===== config.mk =====
export PLATFORM = ihp-sg13g2
export DESIGN_NAME = fetch_unit
export DESIGN_NICKNAME = d
export VERILOG_FILES = /design/src/rtl/fetch_unit.sv
export SDC_FILE = /design/constraint.sdc
export NUM_CORES = 1
export LEC_CHECK = 0
export ABC_CLOCK_PERIOD_IN_PS = 1800
export BUFFER_PORTS_ARGS = -buffer_cell sg13g2_buf_4
export CORE_MARGIN = 25
export CORE_UTILIZATION = 40
export DETAILED_ROUTE_END_ITERATION = 16
export GPL_TIMING_DRIVEN = 0
export PLACE_DENSITY = 0.69
export SLEW_MARGIN = 20
export SYNTH_ARGS = -nofsm -noshare
export SYNTH_HDL_FRONTEND = slang
export SYNTH_SLANG_ARGS = --single-unit

===== constraint.sdc =====
create_clock -name clk -period 1.8 [get_ports clk]
set_input_delay 0.27 -clock clk [delete_from_list [all_inputs] [get_ports clk]]
set_output_delay 0.27 -clock clk [all_outputs]
set_load 0.02 [all_outputs]

===== src/rtl/fetch_unit.sv =====
// Instruction fetch unit: reads one instruction word at the address held in
// the external PC, presents it downstream and steps the PC. A branch or jump
// redirect reloads the PC, and any fetch already in flight is discarded.
//
// Handshakes: both interfaces use valid/ready semantics. A transfer happens
// on a rising clk edge where the source's valid and the sink's ready are both
// 1: mem_req/mem_ack for the memory read, ir_valid/ir_ready for the
// downstream. mem_req and mem_addr, and ir_valid, ir_out and ir_pc, stay
// stable until their transfer completes. A redirect can withdraw ir_valid
// without a transfer.
module fetch_unit (
    input  logic        clk,
    input  logic        reset,
    input  logic [15:0] pc_in,
    output logic        pc_inc,
    output logic        pc_load,
    output logic [15:0] pc_load_val,
    output logic        mem_req,
    output logic [15:0] mem_addr,
    input  logic        mem_ack,
    input  logic [15:0] mem_rdata,
    output logic [15:0] ir_out,
    output logic [15:0] ir_pc,
    output logic        ir_valid,
    input  logic        ir_ready,
    input  logic        redirect,
    input  logic [15:0] redirect_addr,
    output logic [1:0]  state_dbg
);

    typedef enum logic [1:0] {
        IDLE  = 2'd0,
        FETCH = 2'd1,
        HOLD  = 2'd2,
        FLUSH = 2'd3
    } state_t;

    state_t state;

    assign state_dbg   = state;
    assign pc_load_val = redirect_addr;

    // PC control: redirect wins over increment, and both stay quiet in reset.
    always_comb begin
        pc_load = 1'b0;
        pc_inc  = 1'b0;
        if (reset) begin
            pc_load = redirect;
            pc_inc  = !redirect && (state == FETCH) && mem_ack;
        end
    end

    // Fetch sequencer with registered memory and instruction outputs.
    always_ff @(posedge clk or negedge reset) begin
        if (!reset) begin
            state    <= IDLE;
            mem_req  <= 1'b0;
            mem_addr <= 16'h0000;
            ir_out   <= 16'h0000;
            ir_pc    <= 16'h0000;
            ir_valid <= 1'b0;
        end else begin
            case (state)
                IDLE: begin
                    // A redirect here just lets the PC take the new target first.
                    if (!redirect) begin
                        state    <= FETCH;
                        mem_req  <= 1'b1;
                        mem_addr <= pc_in;
                    end
                end
                FETCH: begin
                    if (redirect) begin
                        if (mem_ack) begin
                            state   <= IDLE;
                            mem_req <= 1'b0;
                        end else begin
                            // The read cannot be cancelled, so wait it out.
                            state <= FLUSH;
                        end
                    end else if (mem_ack) begin
                        state    <= HOLD;
                        mem_req  <= 1'b0;
                        ir_out   <= mem_rdata;
                        ir_pc    <= mem_addr;
                        ir_valid <= 1'b1;
                    end
                end
                HOLD: begin
                    if (redirect) begin
                        // A same-cycle ir_ready has still taken the instruction.
                        state    <= IDLE;
                        ir_valid <= 1'b0;
                    end else if (ir_ready) begin
                        state    <= FETCH;
                        ir_valid <= 1'b0;
                        mem_req  <= 1'b1;
                        mem_addr <= pc_in;
                    end
                end
                FLUSH: begin
                    // Stale data is dropped; further redirects only retarget the PC.
                    if (mem_ack) begin
                        state   <= IDLE;
                        mem_req <= 1'b0;
                    end
                end
                default: begin
                    state   <= IDLE;
                    mem_req <= 1'b0;
                end
            endcase
        end
    end

endmodule


# Yosys cells after proc, flatten, opt, wreduce, memory -nomap -nowiden
# Index checks and enable logic that the tools add are counted.
totals:
  out_inout_bits: 70
  register_bits: 52
classes:
  n_bitwise: 1
  n_mux: 24
  reduce_logical: 12
  n_eq_ne: 12
op_table:
  columns: ["operator", "n"]
  rows:
  - ["16-bit 2-to-1 mux", 3]
  - ["16-bit case mux with 2 select lines", 1]
  - ["4-bit AND reduction", 4]
  - ["2-bit 2-to-1 mux", 7]
  - ["2-bit inequality test, second input constant", 6]
  - ["1-bit 2-to-1 mux", 10]
  - ["2-bit case mux with 4 select lines", 1]
  - ["3-bit inequality test, second input constant", 2]
  - ["2-bit equality test, second input constant", 2]
  - ["2-bit nonzero test", 2]
  - ["1-bit case mux with 3 select lines", 1]
  - ["3-bit AND reduction", 1]
  - ["2-bit by 1-bit equality test with 1-bit output, second input constant", 1]
  - ["1-bit logical AND", 2]
  - ["2-bit zero test", 1]
  - ["2-bit by 1-bit inequality test with 1-bit output, second input constant", 1]
  - ["1-bit case mux with 2 select lines", 1]
  - ["2-bit OR reduction", 1]
  - ["1-bit zero test", 1]
  - ["1-bit inverter", 1]

# Logic depth before layout (Yosys ltp)
# Gate-level depths: netlist of the first run.
depth:
  ltp_word: 4
  mapped_depth: 5
  ltp_nobuf: 3

# Worst setup path before layout of the first run
# No wires, ideal clock.
synth_path:
  path_kind: "register to output"
  start: "reg state[0], in the netlist state_dbg[0]"
  end: "out pc_inc"
  path_slack_ns: 0.701
  n_path_buf: 2
  t_arrival_ns: 0.829
  stages_incl_launch_ff: 6
  cell_sequence: "dfrbpq_1 -> inv_4 -> nor4_2 -> buf_8 -> buf_16 -> and2_1"
synth_via:
  elab_chain_cells: 4
synth_lines:
  columns: ["item", "line", "text"]
  rows:
  - ["start: declaration", "38", "state_t state;"]
  - ["start signal: assignment", "56", "state <= IDLE;"]
  - ["start signal: assignment", "67", "state <= FETCH;"]
  - ["start signal: assignment", "75", "state <= IDLE;"]
  - ["2-bit by 1-bit equality test with 1-bit output", "49", "pc_inc = !redirect && (state == FETCH) && mem_ack;"]
  - ["1-bit logical AND (2 in a row)", "49", null]
  - ["1-bit 2-to-1 mux", "47", "if (reset) begin"]
  - ["end: declaration", "15", "output logic pc_inc,"]
# Every way passes these cells.

# Final worst setup path of the first run
# Same ends and word-level chain as after synthesis.

==> results of run 1 <==
cells by family (layout without fill, tap and decap cells):
group | Yosys count | after routing | synth area share, %
DFF | 52 | 52 | 65.12
muxes | 48 | 48 | 22.26
buffers and inverters | 26 | 160 | 8.720
and+or+nand+nor | 11 | 11 | 2.968
AOI/OAI and AO/OA | 4 | 4 | 0.9276
area by class of cell:
type | instances | share of cell area, %
flip-flops and latches | 52 | 44.60
inverters | 4 | 0.4765
multi-input cells | 63 | 17.92
plain buffers | 22 | 5.496
clock inverters | 4 | 0.3812
clock buffers | 9 | 2.287
repair buffers | 121 | 28.84
layout by cell type (no fill, tap or decap), types with 2 or more instances in the layout:
master    Yosys  final
and2_1        2      2
mux2_1       48     48
buf_1        16     31
buf_16        3      3
nor3_1        2      2
dfrbpq_1     52     52
or3_1         2      2
o21ai_1       3      3
buf_4         1    116
nor2_1        2      2
inv_1         3      7
buf_8         2      2
flip-flops by register name, summed over array words and instances, names as in the netlist:
signal     count
ir_out        16
ir_pc         16
mem_addr      16
state_dbg      2
ir_valid       1
mem_req        1
report_power, final:
| group | total (mW) | internal [mW] | switching, mW |
|---|---|---|---|
| Clock | 0.439 | 0.191 | 0.248 |
| Sequential | 2.41 | 2.21 | 0.196 |
| Combinational | 1.39 | 0.800 | 0.591 |
layer usage:
metal / up-vias / share of wire, % / GRT usage, %
Metal1: 778 / - / -
Metal2: 654 / 57 / 16.02
Metal3: 2 / 43 / 9.349
Metal4: 0 / 0.10 / 0
Metal5: - / 0 / 0
stage by stage:
| step | utilization, % | hold slack, ns | area [µm²] | std cells |
|---|---|---|---|---|
| global placement | 58.61 | 0.2912 | 5450 | 247 |
| floorplan | - | 0.3352 | 3912 | 141 |
| finish | 61.42 | 0.1872 | 5712 | 275 |
| detailed placement | 59.79 | 0.3111 | 5559 | 262 |
| global route | 61.42 | 0.1728 | 5712 | 275 |
| CTS | 61.42 | 0.1775 | 5712 | 275 |
final timing paths:
| kind | startpoint | slack [ns] | endpoint |
|---|---|---|---|
| worst max-delay path | state_dbg[0] | 0.16 | pc_inc |
| worst min-delay path | mem_ack | 0.19 | state_dbg[0] |
| worst max register to register | state_dbg[1] | 0.34 | mem_addr[6] |
| worst min register to register | mem_req | 0.32 | mem_req |
| max in group asynchronous | reset | 0.96 | ir_out[10] |
| min in group asynchronous | reset | 0.54 | ir_out[5] |
critical path: stages (launching register included):
cell	delay, ns
dfrbpq_1	0.25
inv_4	0.06
nor4_2	0.18
buf_8	0.15
buf_16	0.08
buf_1	0.18
and2_1	0.14
buf_4	0.10
==> flow_summary.html, run 1 <==
<table>
<tr><th>Metric</th><th>Value</th></tr>
<tr><th colspan="2">Status</th></tr>
<tr><td>Run status</td><td>complete, no violations</td></tr>
<tr><th colspan="2">STA</th></tr>
<tr><td>Minimum setup slack in the final design</td><td>0.1642 ns</td></tr>
<tr><td>Final-layout setup total negative slack</td><td>0 ns</td></tr>
<tr><td>Final critical path time including I/O delays and setup</td><td>1.636 ns</td></tr>
<tr><td>Setup-violating endpoint count in the final report</td><td>0</td></tr>
<tr><td>Max Freq</td><td>611.3 MHz</td></tr>
<tr><td>Slew margin rel.</td><td>89.55%</td></tr>
<tr><td>Setup Skew</td><td>0.003401 ns</td></tr>
<tr><td>Hold Vio Cnt, Final</td><td>0</td></tr>
<tr><td>Unrepaired setup endpoints after global routing</td><td>false</td></tr>
<tr><td>Final period utilization</td><td>90.88%</td></tr>
<tr><td>Slew of the pin with the lowest slew margin</td><td>0.2621 ns</td></tr>
<tr><td>Max-fanout violation count</td><td>0</td></tr>
<tr><td>Max-slew violation total from the final report</td><td>0</td></tr>
<tr><th colspan="2">Critical path</th></tr>
<tr><td>Arrival time reported for the critical path endpoint</td><td>1.37 ns</td></tr>
<tr><td>Worst endpoint required time</td><td>1.53 ns</td></tr>
<tr><td>Critical Path Start Type</td><td>flop</td></tr>
<tr><td>Cells on worst reg2reg path</td><td>7</td></tr>
<tr><td>Critical Path Sink Type</td><td>output pin</td></tr>
<tr><td>Maximum fanout along the worst path</td><td>8</td></tr>
<tr><td>Crit path kind</td><td>reg -&gt; out</td></tr>
<tr><th colspan="2">Drt</th></tr>
<tr><td>Count of unresolved DRC violations after routing</td><td>0</td></tr>
<tr><td>Residual antenna-violating net count after detailed routing</td><td>0</td></tr>
<tr><td>Number of detailed-route iterations in the first pass</td><td>4</td></tr>
<tr><td>Routed length on Metal2</td><td>5500 µm</td></tr>
<tr><td>Number of vias in the routed layout</td><td>1434</td></tr>
<tr><td>Wire length per cell</td><td>35.24 µm</td></tr>
<tr><td>Detailed-routed wire length on Metal4</td><td>10 µm</td></tr>
<tr><td>Via count normalized by instance count</td><td>5.215</td></tr>
<tr><td>Total wire length</td><td>9692 µm</td></tr>
<tr><td>DRC violation total after the first TritonRoute iteration</td><td>50</td></tr>
<tr><td>Routed length on Metal3</td><td>4181 µm</td></tr>
<tr><th colspan="2">Place</th></tr>
<tr><td>Total of buffers placed on input and output ports</td><td>106</td></tr>
<tr><td>Half-perimeter wire length after placement</td><td>8316 µm</td></tr>
<tr><td>Global placer's final weighted congestion</td><td>0.6431</td></tr>
<tr><td>Pre-CTS setup slack</td><td>0.2587 ns</td></tr>
<tr><th colspan="2">Logic synthesis</th></tr>
<tr><td>Gate count after technology mapping</td><td>141</td></tr>
<tr><td>Syn nets</td><td>194</td></tr>
<tr><td>Ys Warns</td><td>1</td></tr>
<tr><td>Synth Area per Inst</td><td>27.74 µm²</td></tr>
<tr><td>Library cell occupying the most area in the post-synthesis netlist</td><td>dfrbpq_1</td></tr>
<tr><td>Portion of the post-synthesis area used by sequential elements</td><td>65.12%</td></tr>
<tr><td>Most common cell in the netlist</td><td>dfrbpq_1</td></tr>
<tr><td>Synthesized flop and latch total</td><td>52</td></tr>
<tr><td>Top post-synthesis cells by area</td><td>dfrbpq_1 65%, mux2_1 22%, buf_16 3.5%</td></tr>
<tr><td>Post-synth design cell area</td><td>3912 µm²</td></tr>
<tr><td>Top post-synthesis cells by count</td><td>52 x dfrbpq_1, 48 x mux2_1, 16 x buf_1</td></tr>
<tr><td>Number of different library cells in the post-synthesis netlist</td><td>17</td></tr>
<tr><td>Top_reg_cell synth</td><td>dfrbpq_1</td></tr>
<tr><td>Fraction of synthesized cell area taken by the top area cell type</td><td>65.12%</td></tr>
<tr><th colspan="2">Clock network</th></tr>
<tr><td>Number of H-tree levels</td><td>3</td></tr>
<tr><td>Buffer cell driving the clock tree root</td><td>buf_4</td></tr>
<tr><td>Inserted Clock Buffers</td><td>9</td></tr>
<tr><td>Max Buffers Root-to-Sink</td><td>2</td></tr>
<tr><td>Clock-pin transition on the worst setup and hold timing paths</td><td>0.05 ns</td></tr>
<tr><td>CTS tree</td><td>done</td></tr>
<tr><td>Sink Count</td><td>52</td></tr>
<tr><td>Post-CTS setup buffer count</td><td>0</td></tr>
<tr><td>Hold buffer count at CTS</td><td>0</td></tr>
<tr><td>PostCTS Resize Cnt</td><td>0</td></tr>
<tr><td>Clk Latency, worst-skew pair</td><td>0.23 ns</td></tr>
<tr><th colspan="2">Floorplanning</th></tr>
<tr><td>Die width</td><td>148.9 µm</td></tr>
<tr><td>Site Rows</td><td>25</td></tr>
<tr><td>Die Area</td><td>22170 µm²</td></tr>
<tr><td>Core Region</td><td>9299 µm²</td></tr>
<tr><td>Count of inserted tapcells</td><td>0</td></tr>
<tr><td>Initial standard-cell utilization of the core</td><td>42.07%</td></tr>
<tr><td>IO Pins</td><td>123</td></tr>
<tr><td>Vertical die dimension</td><td>148.9 µm</td></tr>
<tr><th colspan="2">Global routing</th></tr>
<tr><td>First-pass GRT wire length</td><td>13930 µm</td></tr>
<tr><td>Vias in the first global route</td><td>1703</td></tr>
<tr><td>Antenna violations before repair</td><td>0</td></tr>
<tr><td>All-Layer GR Usage</td><td>6.146%</td></tr>
<tr><td>Leftover overflow at the end of global routing</td><td>0</td></tr>
<tr><td>Maximum number of pins on one net before global-route repair</td><td>9</td></tr>
<tr><th colspan="2">Layout</th></tr>
<tr><td>Combined area of the multi-input logic cells</td><td>1023 µm²</td></tr>
<tr><td>Synth-to-layout area growth</td><td>46.01%</td></tr>
<tr><td>Antenna diode instance count</td><td>0</td></tr>
<tr><td>Count of nets after finishing</td><td>326</td></tr>
<tr><td>Ratio of cells with drive above 1 in the final layout</td><td>44.73%</td></tr>
<tr><td>Seq. cell area</td><td>2547 µm²</td></tr>
<tr><td>Number of inserted filler cells in the final layout</td><td>440</td></tr>
<tr><th colspan="2">Hold path</th></tr>
<tr><td>Type of the most critical hold path</td><td>in -&gt; reg</td></tr>
<tr><td>Worst Hold Path Cells</td><td>2</td></tr>
<tr><th colspan="2">Power</th></tr>
<tr><td>Worst IR drop on VDD</td><td>8.816 mV</td></tr>
<tr><td>Pwr per Cell Area</td><td>742.1 nW/µm²</td></tr>
<tr><td>PnR Total Power</td><td>4.239 mW</td></tr>
<tr><td>Leakage power total</td><td>281.1 nW</td></tr>
<tr><th colspan="2">Run</th></tr>
<tr><td>Max-cap violation count</td><td>0</td></tr>
</table>
Power figures use the tool's default switching activity.
==> run 2, diff against run 1 <==
Settings changed: ABC_CLOCK_PERIOD_IN_PS 1800 to 1350, PLACE_DENSITY 0.69 to 0.72.
Clock period 1.8 ns to 1.35 ns, I/O delays scaled along.
==> run 2 against run 1 <==
Compared with the run above: register-to-register slack lost 0.27 ns; first-iteration DRC count increased by 52%; final cell count up 3.3%; non-clock buffer count increased by 9; die area did not move.
==> flow_summary.html, run 2 (same netlist as run 1, synthesis figures left out) <==
<table>
<tr><th>Metric</th><th>Value</th></tr>
<tr><th colspan="2">STA</th></tr>
<tr><td>Max-fanout violation count</td><td>0</td></tr>
<tr><td>Setup-violating endpoint count in the final report</td><td>0</td></tr>
<tr><td>Unrepaired setup endpoints after global routing</td><td>false</td></tr>
<tr><td>Slew of the pin with the lowest slew margin</td><td>0.2428 ns</td></tr>
<tr><td>Final period utilization</td><td>94.51%</td></tr>
<tr><td>Slew margin rel.</td><td>90.32%</td></tr>
<tr><td>Max-slew violation total from the final report</td><td>0</td></tr>
<tr><td>Hold Vio Cnt, Final</td><td>0</td></tr>
<tr><td>Minimum setup slack in the final design</td><td>0.07413 ns</td></tr>
<tr><td>Final critical path time including I/O delays and setup</td><td>1.276 ns</td></tr>
<tr><td>Setup Skew</td><td>0.004461 ns</td></tr>
<tr><td>Max Freq</td><td>783.8 MHz</td></tr>
<tr><th colspan="2">Place</th></tr>
<tr><td>Pre-CTS setup slack</td><td>-0.1161 ns</td></tr>
<tr><td>Total of buffers placed on input and output ports</td><td>106</td></tr>
<tr><td>Global placer's final weighted congestion</td><td>0.6203</td></tr>
<tr><td>Placed cell areas</td><td>5552 µm²</td></tr>
<tr><td>Half-perimeter wire length after placement</td><td>8303 µm</td></tr>
<tr><th colspan="2">Floorplanning</th></tr>
<tr><td>Initial standard-cell utilization of the core</td><td>42.07%</td></tr>
<tr><td>Site Rows</td><td>25</td></tr>
<tr><td>Die Area</td><td>22170 µm²</td></tr>
<tr><td>Vertical die dimension</td><td>148.9 µm</td></tr>
<tr><td>Count of inserted tapcells</td><td>0</td></tr>
<tr><td>Die width</td><td>148.9 µm</td></tr>
<tr><td>Core Region</td><td>9299 µm²</td></tr>
<tr><td>IO Pins</td><td>123</td></tr>
<tr><th colspan="2">Critical path</th></tr>
<tr><td>Maximum fanout along the worst path</td><td>8</td></tr>
<tr><td>Critical R2R Launch</td><td>state_dbg[0]</td></tr>
<tr><td>Worst endpoint required time</td><td>1.46 ns</td></tr>
<tr><td>Critical Path Start Type</td><td>flop</td></tr>
<tr><td>Crit path kind</td><td>reg -&gt; reg</td></tr>
<tr><td>Start point of the critical path</td><td>state_dbg[0]</td></tr>
<tr><td>Cells on worst reg2reg path</td><td>7</td></tr>
<tr><td>Minimum setup slack among reg-to-reg paths</td><td>0.07 ns</td></tr>
<tr><td>Critical Path Sink Type</td><td>flop</td></tr>
<tr><td>RR Endpoint</td><td>ir_pc[9]</td></tr>
<tr><td>Arrival time reported for the critical path endpoint</td><td>1.39 ns</td></tr>
<tr><th colspan="2">Layout</th></tr>
<tr><td>Count of nets after finishing</td><td>335</td></tr>
<tr><td>Area of all placed cells without fillers</td><td>5835 µm²</td></tr>
<tr><td>Synth-to-layout area growth</td><td>49.17%</td></tr>
<tr><td>Most common cell after layout, fill and taps aside</td><td>buf_4</td></tr>
<tr><td>Antenna diode instance count</td><td>0</td></tr>
<tr><td>Highest-count cells in the layout ignoring fill and taps</td><td>115 x buf_4, 51 x dfrbpq_1, 48 x mux2_1</td></tr>
<tr><td>Registers with the most flip-flops</td><td>ir_out: 16 flops, ir_pc: 16 flops, mem_addr: 16 flops</td></tr>
<tr><td>Ratio of cells with drive above 1 in the final layout</td><td>45.77%</td></tr>
<tr><th colspan="2">Global routing</th></tr>
<tr><td>Metal4 Resource Use GR</td><td>0%</td></tr>
<tr><td>Metal3 layer usage reported by global route</td><td>10.31%</td></tr>
<tr><td>GRT busiest layer</td><td>Metal2</td></tr>
<tr><td>Maximum number of pins on one net before global-route repair</td><td>9</td></tr>
<tr><td>Leftover overflow at the end of global routing</td><td>0</td></tr>
<tr><td>All-Layer GR Usage</td><td>6.150%</td></tr>
<tr><td>Vias in the first global route</td><td>1680</td></tr>
<tr><td>GR Metal2 Demand/Resource</td><td>14.78%</td></tr>
<tr><td>Antenna violations before repair</td><td>0</td></tr>
<tr><td>First-pass GRT wire length</td><td>14070 µm</td></tr>
<tr><th colspan="2">Power</th></tr>
<tr><td>Leakage power total</td><td>271.3 nW</td></tr>
<tr><td>Combinational cell fraction of total power</td><td>33.3%</td></tr>
<tr><td>Psw</td><td>1.377 mW</td></tr>
<tr><td>Sw Ratio</td><td>24.27%</td></tr>
<tr><td>Pwr per Cell Area</td><td>972.4 nW/µm²</td></tr>
<tr><td>Clock group share of total power</td><td>10.1%</td></tr>
<tr><td>Worst IR drop on VDD</td><td>5.473 mV</td></tr>
<tr><td>Internal power of the cells</td><td>4.297 mW</td></tr>
<tr><td>Flop pwr share</td><td>56.7%</td></tr>
<tr><th colspan="2">Clock network</th></tr>
<tr><td>Max Buffers Root-to-Sink</td><td>2</td></tr>
<tr><td>CTS tree</td><td>done</td></tr>
<tr><td>Inserted Clock Buffers</td><td>9</td></tr>
<tr><td>Clk Latency, worst-skew pair</td><td>0.22 ns</td></tr>
<tr><td>Buffer cell driving the clock tree root</td><td>buf_4</td></tr>
<tr><td>Clock-pin transition on the worst setup and hold timing paths</td><td>0.05 ns</td></tr>
<tr><td>Sink Count</td><td>52</td></tr>
<tr><td>Number of H-tree levels</td><td>3</td></tr>
<tr><th colspan="2">Drt</th></tr>
<tr><td>Count of unresolved DRC violations after routing</td><td>0</td></tr>
<tr><td>Number of detailed-route iterations in the first pass</td><td>4</td></tr>
<tr><td>Total wire length</td><td>9704 µm</td></tr>
<tr><td>DRC violation total after the first TritonRoute iteration</td><td>76</td></tr>
<tr><td>Via count normalized by instance count</td><td>5.095</td></tr>
<tr><td>Number of vias in the routed layout</td><td>1447</td></tr>
<tr><td>Wire length per cell</td><td>34.17 µm</td></tr>
<tr><td>Residual antenna-violating net count after detailed routing</td><td>0</td></tr>
<tr><th colspan="2">Hold path</th></tr>
<tr><td>Type of the most critical hold path</td><td>in -&gt; reg</td></tr>
<tr><td>Worst Hold Path Cells</td><td>2</td></tr>
<tr><td>Startpoint of the most critical hold path</td><td>mem_ack</td></tr>
<tr><td>Hold path endpoint</td><td>state_dbg[0]</td></tr>
<tr><th colspan="2">Status</th></tr>
<tr><td>Run status</td><td>complete, no violations</td></tr>
<tr><th colspan="2">Run</th></tr>
<tr><td>Max-cap violation count</td><td>0</td></tr>
</table>
[run 2: changes by cell type in the layout (fill, tap and decap cells not counted)]
cell | previous run | this run
buf_1 | 31 | 34
buf_16 | 3 | 4
buf_2 | 0 | 5
buf_4 | 116 | 115
buf_8 | 2 | 3
dfrbpq_1 | 52 | 51
dfrbpq_2 | 0 | 1
[run 2: worst max path at each step]
stage | depth (start not counted) | end | slack [ns]
finish | 7 | ir_pc[9] | 0.07
detailed placement | 7 | mem_addr[5] | -0.12
global route | 7 | pc_inc | 0.002
CTS | 7 | pc_inc | 0.004
global placement | 7 | pc_inc | 0.25
floorplan | 5 | pc_inc | 0.32
[run 2: final cells by class]
| type | instances | area [µm²] |
|---|---|---|
| fill | 454 | 3464 |
| inverter | 4 | 27.22 |
| buffer | 22 | 313.9 |
| clock inverter | 4 | 21.77 |
| clock buffer | 9 | 130.6 |
| timing repair buffer | 130 | 1769 |
| sequential | 52 | 2549 |
| multi-input combinational | 63 | 1023 |
[run 2: stage by stage]
stage	hold slack (ns)	utilization, %	setup TNS (ns)	instances	total power [mW]
CTS	0.1127	61.72	0	275	5.735
global route	0.1029	62.75	0	284	5.958
global placement	0.2897	58.61	0	247	5.094
detailed placement	0.3123	59.71	-0.6905	261	5.148
floorplan	0.2763	-	0	141	4.034
finish	0.1243	62.75	0	284	5.674
[run 2: what timing repair did]
item	CTS	global route
cloned	0	0
pin swaps	1	1
resized for setup	8	2
hold buffers	0	0
setup buffers	1	9
endpoints found under the setup margin	8	14
[run 2: worst max-delay path, cell delays in order, from the launching register on]
cell and delay, ns:
dfrbpq_2 0.21, inv_4 0.03, nor4_2 0.17, buf_8 0.12, buf_2 0.17, buf_16 0.12
buf_2 0.15, mux2_1 0.19
[run 2: power groups by stage]
stage | clock (mW) | sequential, mW | combinational, mW
final | 0.571 | 3.21 | 1.89
after global routing | 0.661 | 3.28 | 2.01
after CTS | 0.596 | 3.23 | 1.91
after detailed placement | 0 | 3.25 | 1.90
after global placement | 0 | 3.23 | 1.86
after floorplan | 0 | 3.55 | 0.488
[run 2: metal layers]
metal,vias to the layer above,wire length [µm]
Metal1,803,-
Metal2,638,5074
Metal3,4,4574
Metal4,2,41
Metal5,-,13
==> run 3, diff against run 2 <==
Settings changed: CELL_PAD_IN_SITES_DETAIL_PLACEMENT set to 0, CELL_PAD_IN_SITES_GLOBAL_PLACEMENT set to 1, CORE_UTILIZATION 40 to 34, CTS_BUF_LIST set to sg13g2_buf_4, PLACE_DENSITY 0.72 to 0.75.
==> run 3 against run 2 <==
Compared with the run above: flip-flop and latch count is the same; worst setup slack lost 0.0024 ns; final cell count shrank 2.5%; first-iteration DRC count shrank 62%; critical path type is now reg -> out; highest routed layer is now Metal4.
==> flow_summary.html, run 3 (same netlist as run 1, synthesis figures left out) <==
<table>
<tr><th>Metric</th><th>Value</th></tr>
<tr><th colspan="2">Status</th></tr>
<tr><td>Run status</td><td>complete, no violations</td></tr>
<tr><th colspan="2">Floorplanning</th></tr>
<tr><td>Site Rows</td><td>27</td></tr>
<tr><td>Die width</td><td>157.3 µm</td></tr>
<tr><td>Core Region</td><td>10880 µm²</td></tr>
<tr><td>Die Area</td><td>24730 µm²</td></tr>
<tr><td>Vertical die dimension</td><td>157.3 µm</td></tr>
<tr><td>IO Pins</td><td>123</td></tr>
<tr><td>Count of inserted tapcells</td><td>0</td></tr>
<tr><td>Initial standard-cell utilization of the core</td><td>35.97%</td></tr>
<tr><th colspan="2">Global routing</th></tr>
<tr><td>Maximum number of pins on one net before global-route repair</td><td>9</td></tr>
<tr><td>Leftover overflow at the end of global routing</td><td>0</td></tr>
<tr><td>First-pass GRT wire length</td><td>14010 µm</td></tr>
<tr><td>Antenna violations before repair</td><td>0</td></tr>
<tr><td>Vias in the first global route</td><td>1750</td></tr>
<tr><td>All-Layer GR Usage</td><td>5.537%</td></tr>
<tr><th colspan="2">Critical path</th></tr>
<tr><td>Critical Path Start Type</td><td>flop</td></tr>
<tr><td>Cells on worst reg2reg path</td><td>7</td></tr>
<tr><td>Start point of the critical path</td><td>state_dbg[0]</td></tr>
<tr><td>Maximum fanout along the worst path</td><td>8</td></tr>
<tr><td>Worst endpoint required time</td><td>1.15 ns</td></tr>
<tr><td>Crit path kind</td><td>reg -&gt; out</td></tr>
<tr><td>Arrival time reported for the critical path endpoint</td><td>1.08 ns</td></tr>
<tr><td>Critical R2R Launch</td><td>state_dbg[1]</td></tr>
<tr><td>RR Endpoint</td><td>mem_addr[14]</td></tr>
<tr><td>Minimum setup slack among reg-to-reg paths</td><td>0.08 ns</td></tr>
<tr><td>Worst Setup EP</td><td>pc_inc</td></tr>
<tr><td>Critical Path Sink Type</td><td>output pin</td></tr>
<tr><th colspan="2">Drt</th></tr>
<tr><td>Total wire length</td><td>9625 µm</td></tr>
<tr><td>Number of vias in the routed layout</td><td>1468</td></tr>
<tr><td>Via count normalized by instance count</td><td>5.300</td></tr>
<tr><td>Wire length per cell</td><td>34.75 µm</td></tr>
<tr><td>Number of detailed-route iterations in the first pass</td><td>4</td></tr>
<tr><td>Count of unresolved DRC violations after routing</td><td>0</td></tr>
<tr><td>DRC violation total after the first TritonRoute iteration</td><td>29</td></tr>
<tr><td>Residual antenna-violating net count after detailed routing</td><td>0</td></tr>
<tr><th colspan="2">Clock network</th></tr>
<tr><td>CTS tree</td><td>done</td></tr>
<tr><td>Number of H-tree levels</td><td>3</td></tr>
<tr><td>Clk Latency, worst-skew pair</td><td>0.23 ns</td></tr>
<tr><td>Hold buffer count at CTS</td><td>0</td></tr>
<tr><td>Sink Count</td><td>52</td></tr>
<tr><td>Buffer cell driving the clock tree root</td><td>buf_4</td></tr>
<tr><td>Inserted Clock Buffers</td><td>9</td></tr>
<tr><td>Clock-pin transition on the worst setup and hold timing paths</td><td>0.05 ns</td></tr>
<tr><td>Max Buffers Root-to-Sink</td><td>2</td></tr>
<tr><th colspan="2">STA</th></tr>
<tr><td>Max-fanout violation count</td><td>0</td></tr>
<tr><td>Max-slew violation total from the final report</td><td>0</td></tr>
<tr><td>Final period utilization</td><td>94.69%</td></tr>
<tr><td>Hold Vio Cnt, Final</td><td>0</td></tr>
<tr><td>Final critical path time including I/O delays and setup</td><td>1.278 ns</td></tr>
<tr><td>Slew margin rel.</td><td>90.49%</td></tr>
<tr><td>Max Freq</td><td>782.3 MHz</td></tr>
<tr><td>Final-layout setup total negative slack</td><td>0 ns</td></tr>
<tr><td>Setup Skew</td><td>0.007318 ns</td></tr>
<tr><td>Slew of the pin with the lowest slew margin</td><td>0.2384 ns</td></tr>
<tr><td>Setup-violating endpoint count in the final report</td><td>0</td></tr>
<tr><th colspan="2">Run</th></tr>
<tr><td>Max-cap violation count</td><td>0</td></tr>
<tr><th colspan="2">Layout</th></tr>
<tr><td>Ratio of cells with drive above 1 in the final layout</td><td>46.93%</td></tr>
<tr><td>Count of nets after finishing</td><td>328</td></tr>
<tr><td>Most common cell after layout, fill and taps aside</td><td>buf_4</td></tr>
<tr><td>Non-filler cells in the finished layout</td><td>277</td></tr>
<tr><td>Synth-to-layout area growth</td><td>47.87%</td></tr>
<tr><td>Registers with the most flip-flops</td><td>ir_out: 16 flops, ir_pc: 16 flops, mem_addr: 16 flops</td></tr>
<tr><td>Antenna diode instance count</td><td>0</td></tr>
<tr><td>Highest-count cells in the layout ignoring fill and taps</td><td>115 x buf_4, 51 x dfrbpq_1, 48 x mux2_1</td></tr>
<tr><th colspan="2">Power</th></tr>
<tr><td>Worst IR drop on VDD</td><td>13.29 mV</td></tr>
<tr><td>Pwr per Cell Area</td><td>981.6 nW/µm²</td></tr>
<tr><td>PnR Total Power</td><td>5.678 mW</td></tr>
<tr><td>Leakage power total</td><td>375.0 nW</td></tr>
<tr><th colspan="2">Hold path</th></tr>
<tr><td>Worst Hold Path Cells</td><td>2</td></tr>
<tr><td>Type of the most critical hold path</td><td>in -&gt; reg</td></tr>
<tr><th colspan="2">Place</th></tr>
<tr><td>Global placer's final weighted congestion</td><td>0.5807</td></tr>
<tr><td>Total of buffers placed on input and output ports</td><td>106</td></tr>
<tr><td>DP Cell Count</td><td>261</td></tr>
<tr><td>Half-perimeter wire length after placement</td><td>8027 µm</td></tr>
</table>
run 3: cell count changes in the layout (fill, tap and decap cells not counted), sizes merged:
cell,change
buf,-7
run 3: cell type report:
cell class                 instances  area [µm²]
fill                             564        5091
multi-input combinational         63        1023
clock buffer                       9       130.6
timing repair buffer             123        1718
sequential                        52        2549
inverter                           4       27.22
clock inverter                     4       21.77
buffer                            22       313.9
run 3: worst min path at each step:
stage	start	to
floorplan	mem_ack	state_dbg[0]
global placement	mem_req	mem_req
detailed placement	mem_req	mem_req
CTS	mem_ack	state_dbg[0]
global route	mem_ack	state_dbg[0]
finish	mem_ack	state_dbg[0]
run 3: repair_timing:
| item | 4_1_cts | 5_1_grt |
|---|---|---|
| endpoints found under the setup margin | 9 | 15 |
| gates resized for setup | 8 | 2 |
| setup buffers | 1 | 2 |
| pin swaps | 1 | 1 |
run 3: stage by stage:
| step | hold WS, ns | util (%) | area [µm²] | setup WS, ns |
|---|---|---|---|---|
| finish | 0.1403 | 53.19 | 5784 | 0.07173 |
| CTS | 0.1136 | 52.77 | 5739 | 0.01366 |
| floorplan | 0.2763 | - | 3912 | 0.3185 |
| global route | 0.1240 | 53.19 | 5784 | -0.001626 |
| detailed placement | 0.2956 | 51.05 | 5552 | -0.1097 |
| global placement | 0.2910 | 50.12 | 5450 | 0.2340 |
run 3: critical path, cell delays in order, from the launching register on:
cell,delay (ns)
dfrbpq_2,0.21
inv_4,0.03
nor4_2,0.16
buf_8,0.12
buf_16,0.07
buf_16,0.07
and2_1,0.10
buf_8,0.09
run 3: report_power, final:
part | switching (mW) | internal [mW] | total [mW]
logic | 0.797 | 1.08 | 1.88
clock network | 0.342 | 0.255 | 0.598
registers | 0.250 | 2.95 | 3.20
run 3: metal layers:
metal	vias up	track usage [%]	wire, µm
Metal3	2	9.536	4821
Metal4	0	0	8
Metal5	-	0	0
Metal2	677	12.95	4795
Metal1	789	-	-
